File: src/rtl/dmem_arb_fsm.sv
`default_nettype none
// ============================================================================
// Module  : dmem_arb_fsm
// Brief   : Single-port data-memory arbiter between the load RS and the store
//           buffer, with a bounded store burst so waiting loads cannot starve.
// Revision: 1.0
// ============================================================================
module dmem_arb_fsm #(
  parameter int LOAD_IDX_W      = 3,
  parameter int STORE_BURST_MAX = 4
) (
  input  logic                  clk,
  input  logic                  rst,
  input  logic                  i_flush,
  input  logic                  i_load_rqst,
  input  logic [LOAD_IDX_W-1:0] i_load_idx,
  input  logic                  i_store_rqst,
  input  logic                  i_dmem_resp,
  output logic                  o_dmem_rqst,
  output logic                  o_dmem_we,
  output logic                  o_grant_load,
  output logic                  o_grant_store,
  output logic                  o_load_done,
  output logic [LOAD_IDX_W-1:0] o_load_done_idx,
  output logic                  o_store_pop,
  output logic                  o_busy
);

  localparam logic [3:0] c_burst_max = 4'(STORE_BURST_MAX);

  typedef enum logic [1:0] {
    IDLE     = 2'd0,
    RD_WAIT  = 2'd1,
    WR_WAIT  = 2'd2,
    RD_DRAIN = 2'd3
  } state_t;

  state_t                r_state;
  state_t                w_state_nxt;
  logic [LOAD_IDX_W-1:0] r_idx;
  logic [LOAD_IDX_W-1:0] w_idx_nxt;
  logic [3:0]            r_streak;
  logic [3:0]            w_streak_nxt;

  logic                  w_load_elig;
  logic                  w_store_elig;
  logic                  w_pick_load;
  logic                  w_pick_store;

  always_ff @(posedge clk) begin
    if (rst) begin
      r_state  <= IDLE;
      r_idx    <= '0;
      r_streak <= 4'd0;
    end else begin
      r_state  <= w_state_nxt;
      r_idx    <= w_idx_nxt;
      r_streak <= w_streak_nxt;
    end
  end

  // Flush only squashes speculative loads; committed stores always proceed.
  assign w_load_elig  = i_load_rqst & ~i_flush;
  assign w_store_elig = i_store_rqst;
  assign w_pick_load  = w_load_elig & (~w_store_elig | (r_streak >= c_burst_max));
  assign w_pick_store = w_store_elig & ~w_pick_load;

  always_comb begin
    w_state_nxt     = r_state;
    w_idx_nxt       = r_idx;
    w_streak_nxt    = r_streak;
    o_dmem_rqst     = 1'b0;
    o_dmem_we       = 1'b0;
    o_grant_load    = 1'b0;
    o_grant_store   = 1'b0;
    o_load_done     = 1'b0;
    o_load_done_idx = '0;
    o_store_pop     = 1'b0;
    o_busy          = 1'b0;

    // Reset dominates: every output stays quiet while rst is high.
    if (!rst) begin
      o_busy = (r_state != IDLE);
      unique case (r_state)
        IDLE: begin
          if (w_pick_load) begin
            o_dmem_rqst  = 1'b1;
            o_grant_load = 1'b1;
            w_idx_nxt    = i_load_idx;
            w_streak_nxt = 4'd0;
            w_state_nxt  = RD_WAIT;
          end else if (w_pick_store) begin
            o_dmem_rqst   = 1'b1;
            o_dmem_we     = 1'b1;
            o_grant_store = 1'b1;
            w_state_nxt   = WR_WAIT;
            // Streak only grows while a load is actually being held off.
            if (!i_load_rqst) begin
              w_streak_nxt = 4'd0;
            end else if (r_streak < c_burst_max) begin
              w_streak_nxt = r_streak + 4'd1;
            end
          end
        end

        WR_WAIT: begin
          if (i_dmem_resp) begin
            o_store_pop = 1'b1;
            w_state_nxt = IDLE;
          end
        end

        RD_WAIT: begin
          if (i_dmem_resp) begin
            w_state_nxt = IDLE;
            if (!i_flush) begin
              o_load_done     = 1'b1;
              o_load_done_idx = r_idx;
            end
          end else if (i_flush) begin
            w_state_nxt = RD_DRAIN;
          end
        end

        RD_DRAIN: begin
          // The squashed load's response still has to come back before reuse.
          if (i_dmem_resp) begin
            w_state_nxt = IDLE;
          end
        end

        default: begin
          w_state_nxt = IDLE;
        end
      endcase
    end
  end

endmodule
`default_nettype wire
File: config.mk
export PLATFORM = ihp-sg13g2
export DESIGN_NAME = dmem_arb_fsm
export DESIGN_NICKNAME = d
export VERILOG_FILES = /design/src/rtl/dmem_arb_fsm.sv
export SDC_FILE = /design/constraint.sdc
export NUM_CORES = 1
export LEC_CHECK = 0
export ABC_AREA = 1
export BUFFER_PORTS_ARGS = -buffer_cell sg13g2_buf_2
export CAP_MARGIN = 0
export CORE_AREA = 20 20 83 86
export CTS_CLUSTER_SIZE = 7
export DETAILED_ROUTE_END_ITERATION = 8
export DIE_AREA = 0 0 103 106
export SLEW_MARGIN = 20
export SYNTH_ARGS = -nofsm -noshare
export SYNTH_HDL_FRONTEND = slang
export SYNTH_SLANG_ARGS = --single-unit
File: constraint.sdc
create_clock -name clk -period 2.2 [get_ports clk]
set_input_delay 0.55 -clock clk [delete_from_list [all_inputs] [get_ports clk]]
set_output_delay 0.55 -clock clk [all_outputs]
set_load 0.01 [all_outputs]
==> results of run 1 <==
==> cell usage after synthesis <==
library cell	number	area share
inv_1	12	0.062
nand2_1	12	0.083
dfrbpq_1	9	0.42
nor2_1	9	0.062
nand3_1	8	0.069
a21oi_1	6	0.052
nor2_2	6	0.062
nand2_2	3	0.031
nor3_1	3	0.026
o21ai_1	3	0.026
buf_1	2	0.014
and3_1	1	0.012
buf_2	1	0.0086
nand3b_1	1	0.012
nand4_1	1	0.010
nor2b_1	1	0.0086
nor2b_2	1	0.012
nor3_2	1	0.015
nor4_1	1	0.010
tiehi	1	0.0069
==> critical path, stage by stage <==
cell and delay (ps):
buf_2 70, nand3b_1 120, nor3_1 140, inv_1 90, nor2_1 70, buf_2 90
==> flip-flops by register name, indices dropped and copies added (netlist names) <==
| signal | flops |
|---|---|
| r_idx | 3 |
| r_state | 2 |
| r_streak | 4 |
==> metrics by stage <==
| stage | area (sq um) | total power [W] | hold WS (ps) | std cells | util |
|---|---|---|---|---|---|
| 2_1_floorplan | 1110 | 0.000277 | 269 | 90 | - |
| 3_3_place_gp | 1270 | 0.000294 | 279 | 107 | 0.336 |
| 3_5_place_dp | 1270 | 0.000296 | 285 | 107 | 0.336 |
| 4_1_cts | 1300 | 0.000360 | 301 | 111 | 0.344 |
| 5_1_grt | 1300 | 0.000373 | 322 | 111 | 0.344 |
| 6_report | 1300 | 0.000357 | 298 | 111 | 0.344 |
==> power by group <==
| group | switching [W] | internal [W] |
|---|---|---|
| Clock | 0.0000368 | 0.0000285 |
| Sequential | 0.00000365 | 0.000231 |
| Combinational | 0.0000348 | 0.0000225 |
| Total | 0.0000752 | 0.000282 |
==> per-layer routing <==
metal	routed length, um	vias up	track usage
Metal1	-	316	-
Metal2	1110	222	0.0717
Metal3	911	7	0.0448
Metal4	50	0	0
Metal5	0	-	0
==> area by class of cell <==
cell class / instances / area, sq um / area share
clock buffers: 3 / 27.2 / 0.0209
clock inverters: 1 / 5.44 / 0.00419
inverters: 12 / 65.3 / 0.0503
multi-input cells: 57 / 517 / 0.398
flip-flops and latches: 9 / 441 / 0.339
tie cells: 9 / 65.3 / 0.0503
repair buffers: 20 / 178 / 0.137
==> cells by family after synthesis <==
family,Yosys count
buffers and inverters,15
other,1
DFF,9
AOI/OAI and AO/OA,9
and+or+nand+nor,48
==> worst paths after layout <==
check | from | end | slack [ps] | depth (start not counted)
worst max-delay path | i_flush | o_load_done_idx[1] | 520 | 6
worst min-delay path | r_idx[0] | r_idx[0] | 300 | 2
worst max register to register | r_state[0] | r_state[0] | 1250 | 6
worst min register to register | r_idx[0] | r_idx[0] | 300 | 2
==> impl_metrics.env, run 1 <==
export IMPL_cts_resized=0
export IMPL_drcViolationCount=0
export IMPL_cap_violations=0
export IMPL_grt_antenna_before_repair=0
export IMPL_viasPerCell=4.91
export IMPL_num_vias=545
export IMPL_fin_crit_ps=1680
export IMPL_clk_latency_ps=160
export IMPL_setup_tns_ps=0
export IMPL_gr_total_overflow=0
export IMPL_final_cell_mix="buf_2 (21), inv_1 (13), nand2_1 (12)"
export IMPL_area_growth_pct=23.2
export IMPL_drt_initial_drc_count=10
export IMPL_post_route_period_util=0.764
export IMPL_fmax_ghz=0.595
export IMPL_arrival_ps=1130
export IMPL_post_synth_and_or_nand_nor_area_fraction=0.413
export IMPL_drtAntennaViolNets=0
export IMPL_hold_buffers=0
export IMPL_initial_core_util=0.279
export IMPL_core_sq_mm=0.00377
export IMPL_yosysWarningCount=1
export IMPL_critPathLaunchType="input port"
export IMPL_crit_type="in2out"
export IMPL_root_buffer="buf_2"
export IMPL_grt_start_max_net_pins=8
export IMPL_die_y_um=106
export IMPL_wire_per_inst_um=18.7
export IMPL_pre_cts_slack_ps=498
export IMPL_cts_sinks=9
export IMPL_rsz0062_at_grt="no"
export IMPL_synthDistinctLibCells=20
export IMPL_status="finished clean"
export IMPL_cts_setup_buffers=0
export IMPL_ios=19
export IMPL_synth_cells=82
export IMPL_std_cell_rows=16
export IMPL_leakage_nw=153
export IMPL_synth_comb_area_leader="simple AND/OR/NAND/NOR gates"
export IMPL_muxShareOfSynthArea=0
export IMPL_setup_slack_ps=518
export IMPL_dp_hpwl_um=1800
export IMPL_crit_fanout=3
export IMPL_nWellTaps=0
export IMPL_io_buffer_count=18
export IMPL_cts_buffer_depth=2
export IMPL_clkTransAtPathRegs_ps=60
export IMPL_setup_violations=0
export IMPL_clock_skew_ps=4.45
export IMPL_synth_xor_area_frac=0
export IMPL_ys_ff_latch=9
export IMPL_slew_viol_final=0
export IMPL_drv_fanout=0
export IMPL_cts_max_level=1
export IMPL_nFillCells=276
export IMPL_syn_avg_cell_area_sq_um=12.9
export IMPL_worstHoldPathType="reg2reg"
export IMPL_crit_path_end_kind="output pin"
export IMPL_grt_pass1_vias=573
export IMPL_die_area_sq_mm=0.0109
export IMPL_required_ps=1650
export IMPL_die_w_um=103
export IMPL_fin_nets=121
export IMPL_grt_first_pass_wirelength_um=3310
export IMPL_track_usage=0.0281
export IMPL_synth_compound_area_frac=0.0775
export IMPL_drive_gt1_frac=0.288
export IMPL_dr_pass1_iters=4
export IMPL_cts_tree="built"
export IMPL_slew_headroom=0.937
export IMPL_globalplace_congestion=0.486
export IMPL_powerDensity_mw_per_mm2=275
export IMPL_syn_cell_area_sq_mm=0.00105
export IMPL_wl_um=2070
export IMPL_finalHoldViolations=0
export IMPL_tightest_slew_ps=158
export IMPL_cts_inserted_buffers=3
export IMPL_ir_worst_vdd_v=0.00150
export IMPL_seq_area_frac_synth=0.418
export IMPL_num_antenna_cells=0
export IMPL_final_common_cell="buf_2"
No activity file was read; power rests on OpenSTA's default activity.
==> run 2: changes to the inputs <==
Settings changed: ABC_AREA 1 to 0.
Clock period 2.2 ns to 1.41 ns, I/O delays scaled along.
==> run 2 against run 1 <==
Critical path depth shrank 1. Via count grew 6.6%. Sequential share of layout area shrank 1.1 points. Worst hold slack gained 13 ps. Count of clock-buffer cells in the layout is the same. Clock power grew 59%. Synthesized area grew 4.3%. Highest routed layer is now Metal5. Non-clock buffer count is the same. Utilization grew 1.1 points.
==> impl_metrics.env, run 2 <==
export IMPL_critPathMaxStageDelay_ps=160
export IMPL_ios=19
export IMPL_final_common_cell="buf_2"
export IMPL_tightest_slew_ps=227
export IMPL_synthDistinctLibCells=28
export IMPL_arrival_ps=940
export IMPL_slew_headroom=0.909
export IMPL_multi_input_area_sq_um=586
export IMPL_hp_start="r_streak[3]"
export IMPL_largest_reg_flops=4
export IMPL_ys_ff_latch=9
export IMPL_syn_cell_area_sq_mm=0.00110
export IMPL_die_w_um=103
export IMPL_synth_cells=76
export IMPL_area_growth_pct=21.9
export IMPL_drt_initial_drc_count=56
export IMPL_gr_total_overflow=0
export IMPL_critPathLaunchType="input port"
export IMPL_leakage_nw=156
export IMPL_crit_path_top_delay_cell="nor4_2"
export IMPL_num_vias=581
export IMPL_root_buffer="buf_2"
export IMPL_synth_largest_area_cell="dfrbpq_1"
export IMPL_synthTopCellsByCount="dfrbpq_1 (9), nor2b_1 (8), inv_1 (7), a21oi_1 (6), and2_1 (5)"
export IMPL_crit_path_end_kind="output pin"
export IMPL_fin_crit_ps=1290
export IMPL_synth_most_common_cell="dfrbpq_1"
export IMPL_slew_viol_final=0
export IMPL_final_cell_mix="buf_2 (21), dfrbpq_1 (9), tiehi (9), inv_1 (8), nor2b_1 (8)"
export IMPL_track_usage=0.0298
export IMPL_dp_hpwl_um=1930
export IMPL_required_ps=1060
export IMPL_syn_avg_cell_area_sq_um=14.5
export IMPL_cap_violations=0
export IMPL_dp_cells=101
export IMPL_setup_tns_ps=0
export IMPL_globalplace_congestion=0.501
export IMPL_cts_buffer_depth=2
export IMPL_nWellTaps=0
export IMPL_grt_first_pass_wirelength_um=3520
export IMPL_ir_worst_vdd_v=0.00151
export IMPL_cts_tree="built"
export IMPL_viasPerCell=5.53
export IMPL_instances_no_fill=105
export IMPL_grt_start_max_net_pins=9
export IMPL_rsz0062_at_grt="no"
export IMPL_cts_inserted_buffers=3
export IMPL_netlist_area_leader_share=0.401
export IMPL_seq_area_frac_synth=0.401
export IMPL_powerDensity_mw_per_mm2=402
export IMPL_cts_setup_buffers=0
export IMPL_crit_fanout=7
export IMPL_seq_area_sq_um=441
export IMPL_fmax_ghz=0.773
export IMPL_dominantRegCellSynth="dfrbpq_1"
export IMPL_cts_sinks=9
export IMPL_r2r_start="r_streak[2]"
export IMPL_status="finished clean"
export IMPL_reg_top3="r_streak (4), r_idx (3), r_state (2)"
export IMPL_std_cell_rows=16
export IMPL_wire_per_inst_um=21.9
export IMPL_wl_um=2300
export IMPL_clock_skew_ps=5.17
export IMPL_worstHoldPathType="reg2reg"
export IMPL_clkTransAtPathRegs_ps=60
export IMPL_dr_pass1_iters=4
export IMPL_post_route_period_util=0.918
export IMPL_die_y_um=106
export IMPL_drive_gt1_frac=0.276
export IMPL_core_sq_mm=0.00377
export IMPL_cp_common_cell="buf_2"
export IMPL_fin_nets=115
export IMPL_regMostFlops="r_streak"
export IMPL_cp_startpoint="rst"
export IMPL_cts_max_level=1
export IMPL_yosysWarningCount=1
export IMPL_grt_pass1_vias=581
export IMPL_finalHoldViolations=0
export IMPL_crit_type="in2out"
export IMPL_die_area_sq_mm=0.0109
export IMPL_setup_violations=0
export IMPL_grt_antenna_before_repair=0
export IMPL_synth_area_leaders="dfrbpq_1 (40%), nor2b_1 (6.6%), a21oi_1 (5.0%)"
export IMPL_clk_latency_ps=160
export IMPL_io_buffer_count=18
export IMPL_drcViolationCount=0
export IMPL_crit_chain="buf_2, nand2b_2, nor4_2, and2_1, buf_2"
export IMPL_nFillCells=261
export IMPL_num_antenna_cells=0
export IMPL_drtAntennaViolNets=0
export IMPL_initial_core_util=0.291
export IMPL_drv_fanout=0
==> run 2: cell types whose count changed after synthesis, moves of 3 or more <==
cell,previous run,this run
and2_1,0,5
nand2b_1,0,4
nand3_1,8,2
inv_1,12,7
nand2_1,12,3
nor2b_1,1,8
nor2_1,9,4
nor2_2,6,2
mux2_1,0,3
==> run 2: layer usage <==
metal   global-route usage  part of all wire  vias up  routed length [um]
Metal5                   0           0.00087        -                   2
Metal3              0.0490              0.47       18                1080
Metal4                   0             0.017        2                  39
Metal2              0.0736              0.51      255                1180
Metal1                   -                 -      306                   -
==> run 2: layout make-up <==
cell class	instances	area share
clock buffer	3	0.0203
clock inverter	1	0.00406
inverter	7	0.0284
multi-input combinational	56	0.437
sequential	9	0.329
tie	9	0.0487
timing repair buffer	20	0.133
==> run 2: worst paths after layout <==
kind / end / cells after the start / slack, ps
worst min-delay path: r_streak[3] / 2 / 310
worst min register to register: r_streak[3] / 2 / 310
worst max-delay path: o_load_done_idx[0] / 5 / 120
worst max register to register: r_idx[1] / 4 / 550
==> run 2: power breakdown <==
part | internal (W) | switching, W
Sequential | 0.000354 | 0.00000548
Clock | 0.0000445 | 0.0000596
Combinational | 0.0000337 | 0.0000415
==> run 2: stage by stage <==
stage / setup WS, ps / power [W] / hold WS [ps] / util / instance area [sq um]
2_1_floorplan: 95.9 / 0.000413 / 275 / - / 1160
3_3_place_gp: 153 / 0.000437 / 293 / 0.344 / 1300
3_5_place_dp: 98.9 / 0.000438 / 294 / 0.344 / 1300
4_1_cts: 57.1 / 0.000540 / 312 / 0.352 / 1330
5_1_grt: 63.0 / 0.000560 / 347 / 0.355 / 1340
6_report: 116 / 0.000539 / 311 / 0.355 / 1340
==> run 2: timing repair <==
item / CTS / global route
hold buffers: 0 / 0
setup endpoints to repair: 0 / 2
resized for setup: 0 / 1
==> run 2: cells by family after synthesis <==
family,share of synthesized area
AOI/OAI and AO/OA,0.122
buffers and inverters,0.0693
DFF,0.401
muxes,0.0495
other,0.00660
and+or+nand+nor,0.351
==> run 2: worst max-delay path: cells and delay by family <==
| kind | cells | cell delay [ps] |
|---|---|---|
| AND/OR/NAND/NOR | 3 | 410 |
| buffers and inverters | 2 | 170 |
==> run 3: changes to the inputs <==
Settings changed: CTS_CLUSTER_SIZE 7 to not set.
Clock period 1.41 ns to 1.1 ns, I/O delays scaled along.
==> run 3 against run 2 <==
First-iteration DRC count fell by 54%. Count of clock-buffer cells in the layout did not move. Die area did not move. Wire length rose by 2.7%. Highest routed layer is now Metal4. Critical path type is now reg2out. Utilization rose by 2.7 points. Clock power rose by 28%. Combinational power rose by 45%. Total power rose by 31%. Via count rose by 4.0%. Register-to-register slack got worse by 360 ps. Largest power group unchanged. Non-clock buffer count rose by 10. Global-route usage rose by 0.12 points.
==> impl_metrics.env, run 3 (synthesis results as in run 2) <==
export IMPL_final_cell_mix="buf_2 (21), buf_1 (11), tiehi (9), nor2b_1 (8), inv_1 (7)"
export IMPL_fin_crit_ps=1090
export IMPL_dp_cells=105
export IMPL_cts_tree="built"
export IMPL_dr_pass1_iters=4
export IMPL_wl_um=2360
export IMPL_required_ps=820
export IMPL_io_buffer_count=18
export IMPL_worstHoldPathType="reg2reg"
export IMPL_powerDensity_mw_per_mm2=488
export IMPL_clkTransAtPathRegs_ps=60
export IMPL_p_clk_frac=0.189
export IMPL_status="finished clean"
export IMPL_comb_power_share=0.155
export IMPL_cts_inserted_buffers=3
export IMPL_p_sw_frac=0.197
export IMPL_critPathLaunchType="flip-flop"
export IMPL_crit_path_end_kind="output pin"
export IMPL_crit_fanout=4
export IMPL_area_growth_pct=31.2
export IMPL_leakage_nw=151
export IMPL_final_common_cell="buf_2"
export IMPL_grt_first_pass_wirelength_um=3690
export IMPL_die_w_um=103
export IMPL_drcViolationCount=0
export IMPL_initial_core_util=0.291
export IMPL_finalHoldViolations=0
export IMPL_crit_type="reg2out"
export IMPL_track_usage=0.0309
export IMPL_die_y_um=106
export IMPL_num_vias=604
export IMPL_slew_headroom=0.894
export IMPL_clk_latency_ps=160
export IMPL_nFillCells=250
export IMPL_grt_antenna_before_repair=0
export IMPL_cts_max_level=1
export IMPL_dp_hpwl_um=1790
export IMPL_tightest_slew_ps=266
export IMPL_num_antenna_cells=0
export IMPL_globalplace_congestion=0.502
export IMPL_gr_total_overflow=0
export IMPL_p_int_w=0.000565
export IMPL_post_route_util=0.382
export IMPL_cts_sinks=9
export IMPL_p_sw_w=0.000139
export IMPL_reg_top3="r_streak (4), r_idx (3), r_state (2)"
export IMPL_cap_violations=0
export IMPL_hold_buffers=0
export IMPL_instances_no_fill=115
export IMPL_ir_worst_vdd_v=0.00483
export IMPL_die_area_sq_mm=0.0109
export IMPL_fin_nets=125
export IMPL_drt_initial_drc_count=26
export IMPL_grt_start_max_net_pins=9
export IMPL_power_frac_seq=0.656
export IMPL_ios=19
export IMPL_largest_reg_flops=4
export IMPL_setup_violations=0
export IMPL_slew_viol_final=0
export IMPL_viasPerCell=5.25
export IMPL_std_cell_rows=16
export IMPL_post_route_period_util=0.995
export IMPL_rsz0062_at_grt="yes"
export IMPL_root_buffer="buf_2"
export IMPL_arrival_ps=820
export IMPL_fmax_ghz=0.914
export IMPL_wire_per_inst_um=20.6
export IMPL_nWellTaps=0
export IMPL_drtAntennaViolNets=0
export IMPL_regMostFlops="r_streak"
export IMPL_drv_fanout=0
export IMPL_clock_skew_ps=1.64
export IMPL_totalPowerFinal_w=0.000704
export IMPL_grt_pass1_vias=590
export IMPL_drive_gt1_frac=0.304
export IMPL_cts_buffer_depth=2
export IMPL_core_sq_mm=0.00377
run 3: worst paths after layout:
check            endpoint         from  slack (ps)  cells after the start
max          o_grant_load   r_state[0]           6                      5
max reg2reg   r_streak[2]   r_state[0]         190                      5
min           r_streak[3]  r_streak[3]         300                      2
min reg2reg   r_streak[3]  r_streak[3]         300                      2
run 3: layout make-up:
class / instances / area, sq um / area share
Multi-Input combinational cell: 56 / 586 / 0.406
Sequential cell: 9 / 448 / 0.311
Timing Repair Buffer: 30 / 267 / 0.185
Tie cell: 9 / 65.3 / 0.0453
Inverter: 7 / 43.5 / 0.0302
Clock buffer: 3 / 27.2 / 0.0189
Clock inverter: 1 / 5.44 / 0.00377
run 3: through the flow:
stage          hold WS (ps)  setup TNS (ps)  instance area, sq um  worst slack, ps
3_3_place_gp            296               0                  1340             19.7
4_1_cts                 318            -108                  1410            -32.5
6_report                302               0                  1440             5.73
2_1_floorplan           275               0                  1170             23.6
5_1_grt                 323            -313                  1440            -65.1
3_5_place_dp            299          -0.173                  1340           -0.173
run 3: worst max-delay path: stages (launching register included):
cell      delay (ps)
dfrbpq_2         210
buf_1            110
nor2_2           100
nand2_1           90
nor2_1            70
buf_2             90
run 3: what timing repair did:
action,CTS,global route
endpoints found under the setup margin,7,8
setup buffers,3,3
gates resized for setup,4,3
pin swaps,5,7
run 3: per-layer routing:
layer,global-route usage,routed length (um),up-vias
Metal2,0.0823,1330,267
Metal1,-,-,327
Metal4,0,41,0
Metal5,0,0,-
Metal3,0.0467,993,10
run 3: power groups by stage:
stage	clock (W)	combinational [W]	sequential [W]
global placement	0	0.0000950	0.000468
finish	0.000133	0.000109	0.000462
floorplan	0	0.0000640	0.000467
detailed placement	0	0.0000954	0.000468
CTS	0.000138	0.000103	0.000461
global route	0.000149	0.000120	0.000462
